## config.mk

```make
export PLATFORM = asap7
export DESIGN_NAME = maf_align_sequencer_flat
export DESIGN_NICKNAME = d
export VERILOG_FILES = /design/src/rtl/maf_align_if.sv /design/src/rtl/maf_align_sequencer.sv /design/src/flat_wrapper.sv
export SDC_FILE = /design/constraint.sdc
export NUM_CORES = 1
export LEC_CHECK = 0
export CAP_MARGIN = 20
export CORE_MARGIN = 1.2
export CORE_UTILIZATION = 55
export CORNER = TC
export DETAILED_ROUTE_END_ITERATION = 6
export DONT_BUFFER_PORTS = 1
export PLACE_DENSITY = 0.73
export SYNTH_ARGS = -nofsm -noshare
export SYNTH_HDL_FRONTEND = slang
export SYNTH_SLANG_ARGS = --single-unit
```

## constraint.sdc

```tcl
# times in ps, capacitances in fF
create_clock -name clk -period 750 [get_ports clk]
set_clock_uncertainty 5 [all_clocks]
set_input_delay 187.5 -clock clk [delete_from_list [all_inputs] [get_ports clk]]
set_output_delay 187.5 -clock clk [all_outputs]
set_load 3 [all_outputs]
```

## src/rtl/maf_align_if.sv

```systemverilog
// Handshake and result bus of the MAF alignment sequencer.
// Valid/ready rule on both sides: a transfer happens on a rising clk edge
// where valid and ready are both high; valid never waits on ready, and
// the payload is held stable while valid is high without ready.
interface maf_align_if #(
  parameter int size_exponent = 8,
  parameter int shift_step    = 8
);
  localparam int ew = size_exponent + 1;
  localparam int aw = $clog2(shift_step + 1);

  logic                     in_valid;
  logic                     in_ready;
  logic [ew-1:0]            exp_ab;
  logic [size_exponent-1:0] exp_c;
  logic                     abort;
  logic                     shift_en;
  logic [aw-1:0]            shift_amt;
  logic                     out_valid;
  logic                     out_ready;
  logic                     swap;
  logic [ew-1:0]            exp_max;
  logic [ew-1:0]            shift_total;
  logic                     shift_sat;
  logic                     busy;
  logic [1:0]               state_dbg;

  modport master (
    output in_valid, exp_ab, exp_c, abort, out_ready,
    input  in_ready, shift_en, shift_amt, out_valid, swap, exp_max,
           shift_total, shift_sat, busy, state_dbg
  );

  modport slave (
    input  in_valid, exp_ab, exp_c, abort, out_ready,
    output in_ready, shift_en, shift_amt, out_valid, swap, exp_max,
           shift_total, shift_sat, busy, state_dbg
  );
endinterface

```

## src/rtl/maf_align_sequencer.sv

```systemverilog
// Alignment controller for the MAF datapath: compares product and addend
// exponents, saturates the alignment distance and doles it out to a narrow
// shared shifter at most shift_step bits per cycle, then holds the result
// until the adder takes it.
module maf_align_sequencer #(
  parameter int size_exponent = 8,
  parameter int size_mantissa = 24,
  parameter int shift_step    = 8
) (
  input logic        clk,
  input logic        rst_n,
  maf_align_if.slave bus
);
  localparam int ew = size_exponent + 1;
  localparam int aw = $clog2(shift_step + 1);
  localparam logic [ew-1:0] max_shift = ew'(3 * size_mantissa + 2);
  localparam logic [ew-1:0] step      = ew'(shift_step);

  typedef enum logic [1:0] {IDLE = 2'd0, CMP = 2'd1, SHIFT = 2'd2, DONE = 2'd3} state_t;

  state_t                   state;
  logic [ew-1:0]            ab_q;
  logic [size_exponent-1:0] c_q;
  logic [ew-1:0]            remaining;
  logic                     in_ready_q;
  logic                     shift_en_q;
  logic [aw-1:0]            shift_amt_q;
  logic                     out_valid_q;
  logic                     swap_q;
  logic [ew-1:0]            exp_max_q;
  logic [ew-1:0]            shift_total_q;
  logic                     shift_sat_q;

  logic                     cmp_swap;
  logic [ew-1:0]            cmp_diff;
  logic [ew-1:0]            cmp_total;
  logic [ew-1:0]            cmp_first;
  logic [ew-1:0]            rem_step;

  // Compare the captured exponents; the subtraction always takes the
  // smaller from the larger so the distance never wraps.
  assign cmp_swap  = ({1'b0, c_q} < ab_q);
  assign cmp_diff  = cmp_swap ? (ab_q - {1'b0, c_q}) : ({1'b0, c_q} - ab_q);
  assign cmp_total = (cmp_diff > max_shift) ? max_shift : cmp_diff;
  assign cmp_first = (cmp_total > step) ? step : cmp_total;
  assign rem_step  = (remaining > step) ? step : remaining;

  // Sequencer FSM; every output is a register so the adder and the shifter
  // see glitch-free controls. "remaining" counts bits not yet issued.
  always_ff @(posedge clk or negedge rst_n) begin
    if (!rst_n) begin
      state         <= IDLE;
      ab_q          <= '0;
      c_q           <= '0;
      remaining     <= '0;
      in_ready_q    <= 1'b1;
      shift_en_q    <= 1'b0;
      shift_amt_q   <= '0;
      out_valid_q   <= 1'b0;
      swap_q        <= 1'b0;
      exp_max_q     <= '0;
      shift_total_q <= '0;
      shift_sat_q   <= 1'b0;
    end else if (state != IDLE && bus.abort) begin
      // Flush wins over everything once an operation is in flight.
      state       <= IDLE;
      remaining   <= '0;
      in_ready_q  <= 1'b1;
      shift_en_q  <= 1'b0;
      shift_amt_q <= '0;
      out_valid_q <= 1'b0;
    end else begin
      case (state)
        IDLE: begin
          if (bus.in_valid && in_ready_q && !bus.abort) begin
            ab_q       <= bus.exp_ab;
            c_q        <= bus.exp_c;
            in_ready_q <= 1'b0;
            state      <= CMP;
          end
        end
        CMP: begin
          swap_q        <= cmp_swap;
          exp_max_q     <= cmp_swap ? ab_q : {1'b0, c_q};
          shift_total_q <= cmp_total;
          shift_sat_q   <= (cmp_diff > max_shift);
          if (cmp_total == '0) begin
            remaining   <= '0;
            out_valid_q <= 1'b1;
            state       <= DONE;
          end else begin
            shift_en_q  <= 1'b1;
            shift_amt_q <= aw'(cmp_first);
            remaining   <= cmp_total - cmp_first;
            state       <= SHIFT;
          end
        end
        SHIFT: begin
          if (remaining == '0) begin
            shift_en_q  <= 1'b0;
            shift_amt_q <= '0;
            out_valid_q <= 1'b1;
            state       <= DONE;
          end else begin
            shift_amt_q <= aw'(rem_step);
            remaining   <= remaining - rem_step;
          end
        end
        DONE: begin
          if (bus.out_ready) begin
            out_valid_q <= 1'b0;
            in_ready_q  <= 1'b1;
            state       <= IDLE;
          end
        end
        default: state <= IDLE;
      endcase
    end
  end

  assign bus.in_ready    = in_ready_q;
  assign bus.shift_en    = shift_en_q;
  assign bus.shift_amt   = shift_amt_q;
  assign bus.out_valid   = out_valid_q;
  assign bus.swap        = swap_q;
  assign bus.exp_max     = exp_max_q;
  assign bus.shift_total = shift_total_q;
  assign bus.shift_sat   = shift_sat_q;
  assign bus.busy        = (state != IDLE);
  assign bus.state_dbg   = state;
endmodule

```

## src/flat_wrapper.sv

```systemverilog
// flat-port wrapper written by rule: the top's interface ports become plain ports
module maf_align_sequencer_flat 
#(
  parameter int size_exponent = 8,
  parameter int size_mantissa = 24,
  parameter int shift_step    = 8
)
  (clk, rst_n, bus_in_valid, bus_exp_ab, bus_exp_c, bus_abort, bus_out_ready, bus_in_ready, bus_shift_en, bus_shift_amt, bus_out_valid, bus_swap, bus_exp_max, bus_shift_total, bus_shift_sat, bus_busy, bus_state_dbg);
  maf_align_if #(.size_exponent(size_exponent), .shift_step(shift_step)) bus_i ();
  input logic clk;
  input logic rst_n;
  input wire logic [$bits(bus_i.in_valid)-1:0] bus_in_valid;
  input wire logic [$bits(bus_i.exp_ab)-1:0] bus_exp_ab;
  input wire logic [$bits(bus_i.exp_c)-1:0] bus_exp_c;
  input wire logic [$bits(bus_i.abort)-1:0] bus_abort;
  input wire logic [$bits(bus_i.out_ready)-1:0] bus_out_ready;
  output wire logic [$bits(bus_i.in_ready)-1:0] bus_in_ready;
  output wire logic [$bits(bus_i.shift_en)-1:0] bus_shift_en;
  output wire logic [$bits(bus_i.shift_amt)-1:0] bus_shift_amt;
  output wire logic [$bits(bus_i.out_valid)-1:0] bus_out_valid;
  output wire logic [$bits(bus_i.swap)-1:0] bus_swap;
  output wire logic [$bits(bus_i.exp_max)-1:0] bus_exp_max;
  output wire logic [$bits(bus_i.shift_total)-1:0] bus_shift_total;
  output wire logic [$bits(bus_i.shift_sat)-1:0] bus_shift_sat;
  output wire logic [$bits(bus_i.busy)-1:0] bus_busy;
  output wire logic [$bits(bus_i.state_dbg)-1:0] bus_state_dbg;
  assign bus_i.in_valid = bus_in_valid;
  assign bus_i.exp_ab = bus_exp_ab;
  assign bus_i.exp_c = bus_exp_c;
  assign bus_i.abort = bus_abort;
  assign bus_i.out_ready = bus_out_ready;
  assign bus_in_ready = bus_i.in_ready;
  assign bus_shift_en = bus_i.shift_en;
  assign bus_shift_amt = bus_i.shift_amt;
  assign bus_out_valid = bus_i.out_valid;
  assign bus_swap = bus_i.swap;
  assign bus_exp_max = bus_i.exp_max;
  assign bus_shift_total = bus_i.shift_total;
  assign bus_shift_sat = bus_i.shift_sat;
  assign bus_busy = bus_i.busy;
  assign bus_state_dbg = bus_i.state_dbg;
  maf_align_sequencer #(.size_exponent(size_exponent), .size_mantissa(size_mantissa), .shift_step(shift_step)) u_core (.clk(clk), .rst_n(rst_n), .bus(bus_i));
endmodule
```

==> results.txt, run 1 <==
* Cells along the critical path: INVx3 > OA211x2 > AO221x1 > OR3x1 > NAND2x1 > AO21x1 > XOR2x2 > OA21x2 > OA21x2 > AO221x1 > AOI21x1
- M4 wirelength from detailed routing: 88 um
- Pin count of the biggest net entering global routing: 54
* Post-route fraction of the period consumed by the critical path: 76.2%
* RD Place Congestion: 0.600
- Cell taking the most area after synthesis: DFFASRHQNx1_ASAP7_75t_R
- The clock net in this run drives a total of 53 sinks.
* Post-route core utilization: 60.2%
- CP peak stage delay: 95 ps
- For this block, the initial DRC count from the detailed router was 93.
- Along the worst hold path, the cell count comes to 1.
- Area of the die: 154 um^2
* Top Ports: 52
- Most instantiated flip-flop cell in the synthesis netlist: DFFASRHQNx1_ASAP7_75t_R
* RSZ-0062 raised after global routing: no
* Via count of the first global-routing pass: 3,504
- Setup violations remaining at the end of the flow were counted as 0.
- The routed design could run at a clock period as short as 572 ps.
- Layout overhead on the synthesized area: 5.64%
- Number of iterations in the first detailed-routing pass: 4
* Worst path slowest cell: DFFASRHQNx1_ASAP7_75t_R
* Crit start category: flip-flop
- HPWL Detailed: 792 um
* Post_cts resized: 0
* Cell types occupying the most area after synthesis: DFFASRHQNx1_ASAP7_75t_R 37%, NAND2x1_ASAP7_75t_R 8.3%, OA21x2_ASAP7_75t_R 6.5%, AO21x1_ASAP7_75t_R 5.6%, INVx1_ASAP7_75t_R 4.4%
* TritonCTS Buffers: 5
- IO buf count: 0
- Number of maximum-capacitance violations: 0
- Register bit count reported by yosys: 53
* Wire length of the first global-routing pass: 1680 um
* Number of max-slew violations in the final report: 0
- M2 wire length: 362 um
- The final-report hold violation count was 0.
* X dimension of the die: 12.4 um
- Timing would allow up to 1.75 GHz.
* R2R cell count: 11
- Once the floorplan was initialized, standard cells occupied 57.0% of the core.
- Total core area: 96.6 um^2
* Clock insertion delay at the later pin of the skew report: 60 ps
* Sequential share of the synthesized area: 36.5%
- For the worst setup path, the data required time is 788 ps.
* Top post-synthesis cells by count: 55 x INVx1_ASAP7_75t_R, 53 x DFFASRHQNx1_ASAP7_75t_R, 52 x NAND2x1_ASAP7_75t_R
* Detail Route Antenna Nets: 0
* WL M3: 545 um
- For the worst setup path, the data arrival time is 609 ps.
- The repair_antennas step left the layout with diodes totalling 0.
- Summed instance area of the synthesized netlist: 55.0 um^2
- The share of synthesized area in the top cell type comes to 36.5%.
- Buffer levels on the longest clock path: 2
* Setup CP Type: flip-flop to flip-flop
- Aggregate global-route resource usage: 8.28%
- The flow ran to the end, and the final reports show no timing, DRC or antenna violations.
- Post-CTS Hold Fix Bufs: 0
* Detailed-route DRC error count: 0
- Count of different cell masters after synthesis: 47
- DR vias: 3,824
* Detail-routed net length per standard cell: 1.95 um
* H-tree depth: 2
* Clock tree from TritonCTS: built
* Total global routing overflow: 0
* Mean area per synthesized cell: 0.133 um^2
- Type of the most critical hold path: flip-flop to flip-flop
- Measured along the y axis, the die boundary spans 12.4 um.
- Total Negative Setup Slacks: 0 ps
- Nature of the critical path endpoint: flip-flop
- Number of nets in the final layout: 478
- Summed over all layers, the routed wires come to 1030 um.
* Headroom to the max-slew limit: 48.2%
- Hold timing on the final database bottoms out at a slack of 49.1 ps.
- Library cell used as clock root buffer: BUFx2_ASAP7_75t_R
- Library cell with the highest instance count after synthesis: INVx1_ASAP7_75t_R
- Mapped Cells: 415
- Row cnt: 36
* Largest fanout on the critical path: 19
- Number of post-CTS setup repair buffers: 0
* Vias per Instance: 7.26
- Clk pin slew, worst setup/hold paths: 49 ps
- Share of layout cells above drive strength 1: 24.6%
- For this run, the number of Yosys warnings is 1.
- In the synthesized netlist the async set-or-reset flop fraction comes to 100%.
- Worst-Margin Slew: 166 ps
==> area by class of cell <==
class	instances	area [um^2]
Clock buffer	6	0.437
Clock inverter	2	0.175
Fill cell	553	38.4
Inverter	56	2.48
Multi-Input combinational cell	282	30.4
Sequential cell	53	20.1
Tap cell	72	2.10
Tie cell	55	2.41
Timing Repair Buffer	1	0.0875
==> flip-flops by register name, indices dropped and copies added (netlist names), 2 cells and up <==
signal,cells
u_core.remaining,9
u_core.bus.exp_max,9
u_core.bus.shift_amt,4
u_core.ab_q,9
u_core.bus.state_dbg,2
u_core.bus.shift_total,7
u_core.c_q,8
==> cells in the final DEF (no fill, tap or decap), types with 5 or more instances in the layout <==
master / n
AOI21x1_ASAP7_75t_R: 10
AND2x2_ASAP7_75t_R: 11
XOR2x2_ASAP7_75t_R: 5
OR3x1_ASAP7_75t_R: 10
OR2x2_ASAP7_75t_R: 8
AO221x1_ASAP7_75t_R: 5
DFFASRHQNx1_ASAP7_75t_R: 53
OA21x2_ASAP7_75t_R: 35
OA211x2_ASAP7_75t_R: 17
INVx1_ASAP7_75t_R: 55
AO32x1_ASAP7_75t_R: 6
XNOR2x2_ASAP7_75t_R: 5
MAJx2_ASAP7_75t_R: 6
AO21x1_ASAP7_75t_R: 35
TIEHIx1_ASAP7_75t_R: 53
BUFx2_ASAP7_75t_R: 6
NAND2x1_ASAP7_75t_R: 52
AND3x1_ASAP7_75t_R: 19
OAI21x1_ASAP7_75t_R: 5
AND4x1_ASAP7_75t_R: 7
==> kinds of logic (layout without fill, tap and decap cells) <==
logic type | count (synthesis) | after routing | synth area share, %
DFF | 53 | 53 | 36.5
AOI/OAI and AO/OA | 134 | 134 | 27.5
and+or+nand+nor | 129 | 129 | 22.3
xor gates and xnor gates | 11 | 11 | 3.23
other | 2 | 55 | 0.159
buffers and inverters | 78 | 65 | 8.16
adders and majority gates | 8 | 8 | 2.17
==> worst paths after layout <==
check	from	end	slack, ps
worst max-delay path	u_core.ab_q[1]	u_core.bus.shift_amt[1]	178
min in group asynchronous	rst_n	u_core.remaining[8]	90
worst max register to register	u_core.ab_q[1]	u_core.bus.shift_amt[1]	178
worst min-delay path	u_core.remaining[8]	u_core.remaining[8]	49
worst min register to register	u_core.remaining[8]	u_core.remaining[8]	49
max in group asynchronous	rst_n	u_core.bus.in_ready	617
==> critical path: cells and delay by family (launching register included) <==
family                    cells  cell delay, ps
DFF                           1              95
xor gates and xnor gates      1              34
AOI/OAI and AO/OA             7             232
and+or+nand+nor               2             162
buffers and inverters         1              22
==> per-stage QoR <==
step	area [um^2]	std cells	worst slack [ps]
CTS	58.1	527	183
floorplan	57.4	468	284
detailed placement	57.5	519	191
finish	58.1	527	178
global placement	57.5	519	201
global route	58.1	527	162
==> metal layers <==
metal / vias up / share of wire (%) / GRT usage (%)
M7: - / 0 / 0
M6: 0 / 0 / 0
M5: 0 / 3.0 / 1.59
M4: 35 / 8.6 / 2.15
M3: 209 / 53 / 18.4
M2: 2130 / 35 / 17.9
M1: 1450 / - / -
Power of run 1 is not shown: default switching activity piles up to over one toggle a cycle in this logic, so the estimate is an artifact.
==> run 2, diff against run 1 <==
- PLACE_DENSITY: 0.73 -> 0.76
- clock period: 750 -> 500 ps (I/O delays scaled with it)
==> run 2 against run 1 <==
Net effect:
- critical path depth is 2 higher
- sequential cell count stayed put
- non-clock buffer count is 17 higher
- worst setup slack worse by 160 ps
- register-to-register slack worse by 160 ps
- maximum frequency is 18% higher
==> results.txt, run 2 (synthesis results as in run 1) <==
- The count of final max-slew check failures was 0 (unchanged).
- Commonest non-fill, non-tap cells in the layout: 55 x INVx1_ASAP7_75t_R, 53 x DFFASRHQNx1_ASAP7_75t_R, 53 x TIEHIx1_ASAP7_75t_R, 51 x NAND2x1_ASAP7_75t_R
- The net total in the final layout was 495 (+3.6%).
* Detail Route Antenna Nets: 0 (unchanged)
* Number of iterations in the first detailed-routing pass: 4 (unchanged)
- Detailed-route DRC error count: 0 (unchanged)
- Area of the die: 154 um^2 (unchanged)
* WL M3: 554 um (+1.7%)
* Via count of the first global-routing pass: 3,609 (+3.0%)
- The core region area was 96.6 um^2 (unchanged).
- IO buf count: 0 (unchanged)
* Worst-Margin Slew: 168 ps (+2.08 ps)
* Layout overhead on the synthesized area: 9.11%
- The required time of the critical path is 538 ps (-249 ps).
- Clock period minus worst slack: 484 ps (-87.8 ps)
- The max-slew headroom at the worst pin came to 47.5% (-0.65 points).
- The routing usage on M2 came to 18.4% (+0.48 points).
* Crit start category: flip-flop
* Total Negative Setup Slacks: 0 ps (unchanged)
* Total global routing overflow: 0 (unchanged)
* Number of maximum-capacitance violations: 0 (unchanged)
* M2 wire length: 360 um (-0.55%)
- The path class of the tightest hold or removal check is input pin to async pin.
* M4 wirelength from detailed routing: 94 um (+6.8%)
- The global placer's final weighted congestion is 0.590 (-1.8%).
- Vias per Instance: 7.25 (about the same)
- Clock sink count: 53 (unchanged)
- TritonCTS Buffers: 5 (unchanged)
- The layer flagged by global routing as most heavily used is M3.
* Total area of multi-input combinational cells: 30.4 um^2 (+0.24%)
- The cell sitting at the root of the clock tree is a BUFx2_ASAP7_75t_R.
* Final setup vio count: 0 (unchanged)
- The number of fill cells came to 544 (-1.6%).
* Number of inserted diodes: 0 (unchanged)
- The via total after detailed routing was 3,945 (+3.2%).
- Number of cells in the finished layout apart from fillers: 544 (+3.2%)
- TritonCTS built the clock tree.
- Clock insertion delay at the later pin of the skew report: 61 ps (about the same)
- DR iter-0 viols: 135 (+45%)
- The final-report hold violation count came to 0 (unchanged).
* Share of layout cells above drive strength 1: 27.8% (+3.1 points)
- The critical path in this run is classified as flip-flop to flip-flop.
- RSZ-0062 raised after global routing: no
- The maximum clock rate was 2.07 GHz (+18%).
- The biggest fanout along the worst timing path was 5 (-14).
- The total number of H-tree levels came to 2 (unchanged).
- Initial Utilization: 57.0% (unchanged)
* Aggregate global-route resource usage: 8.49% (+0.21 points)
- Number of placed cells counting well taps: 536 (+3.3%)
* DIE HEIGHT: 12.4 um (unchanged)
- The signal arrival time at the worst endpoint was 522 ps (-87 ps).
* Nature of the critical path endpoint: flip-flop
* Global routing M4 resource utilization: 2.20% (+0.052 points)
- The final routed wirelength across all metal layers is 1040 um (+0.88%).
- Detail-routed net length per standard cell: 1.91 um (-2.3%)
- Leaving out fill and tap cells, the most frequent cell in the layout is INVx1_ASAP7_75t_R.
- The first-pass GRT wire length is 1730 um (+2.8%).
* Clk pin slew, worst setup/hold paths: 54 ps (+5 ps)
- Top Ports: 52 (unchanged)
- Pin count of the biggest net entering global routing: 54 (unchanged)
- The run finished with clean final reports.
- The HPWL after detailed placement is 812 um (+2.5%).
* Post-route core utilization: 62.2% (+2.0 points)
* M3 capacity usage during global routing: 19.0% (+0.54 points)
* Row cnt: 36 (unchanged)
- Post-route fraction of the period consumed by the critical path: 96.7% (+21 points)
- Buffer levels on the longest clock path: 2 (unchanged)
- Flip-flop and latch area: 20.1 um^2 (unchanged)
* Flop-to-flop setup slack: 16 ps (-162 ps)
* X dimension of the die: 12.4 um (unchanged)
[run 2: changes by cell type in the layout (fill, tap and decap cells not counted)]
cell                      before  now
BUFx3_ASAP7_75t_R              1   18
INVx5_ASAP7_75t_R              1    0
BUFx10_ASAP7_75t_R             0    1
OR3x2_ASAP7_75t_R              0    1
CKINVDCx5p33_ASAP7_75t_R       0    1
OR3x1_ASAP7_75t_R             10    9
BUFx2_ASAP7_75t_R              6    5
NAND2x1_ASAP7_75t_R           52   51
NAND2x2_ASAP7_75t_R            1    2
[run 2: critical path, cell delays in order, from the launching register on]
cell	delay [ps]
DFFASRHQNx1_ASAP7_75t_R	81
INVx1_ASAP7_75t_R	22
AND2x2_ASAP7_75t_R	28
FAx1_ASAP7_75t_R	28
MAJx2_ASAP7_75t_R	38
AO221x1_ASAP7_75t_R	30
OA211x2_ASAP7_75t_R	38
AND3x1_ASAP7_75t_R	23
OR3x1_ASAP7_75t_R	34
AND3x2_ASAP7_75t_R	27
AND2x4_ASAP7_75t_R	25
AO21x2_ASAP7_75t_R	33
AO32x1_ASAP7_75t_R	38
AOI21x1_ASAP7_75t_R	14
[run 2: path summary, 6_finish.rpt]
path	start	end	depth (start not counted)
setup / recovery	u_core.c_q[0]	u_core.bus.shift_amt[1]	13
hold / removal	rst_n	u_core.remaining[7]	0
setup reg to reg	u_core.c_q[0]	u_core.bus.shift_amt[1]	13
hold reg to reg	u_core.remaining[8]	u_core.remaining[8]	1
max in group asynchronous	rst_n	u_core.bus.exp_max[6]	0
min in group clk	u_core.remaining[8]	u_core.remaining[8]	1
[run 2: final cells by class]
type / count / share of cell area, %
Tie cell: 55 / 4.01
Clock buffer: 6 / 0.947
Tap cell: 72 / 3.50
Timing Repair Buffer: 18 / 2.62
Multi-Input combinational cell: 282 / 50.7
Inverter: 56 / 4.13
Sequential cell: 53 / 33.5
Clock inverter: 2 / 0.655
[run 2: metal layers]
metal	part of all wire, %	vias up
M5	2.6	0
M2	35	2201
M3	53	224
M4	9.1	36
M7	0	-
M1	-	1484
M6	0	0
[run 2: metrics by stage]
step / setup slack (ps) / area [um^2] / hold WS [ps]
6_report: 16.3 / 60.1 / 27.7
5_1_grt: 2.28 / 60.1 / 22.2
3_3_place_gp: 31.8 / 59.0 / 50.5
4_1_cts: 13.8 / 60.0 / 24.8
3_5_place_dp: 23.4 / 59.0 / 51.2
2_1_floorplan: 33.5 / 57.4 / 47.1
[run 2: what timing repair did]
item,CTS,global route
gates resized for setup,0,2
setup buffers,0,0
hold buffers,0,0
setup endpoints to repair,0,3
Power of run 2 is left out for the same reason.
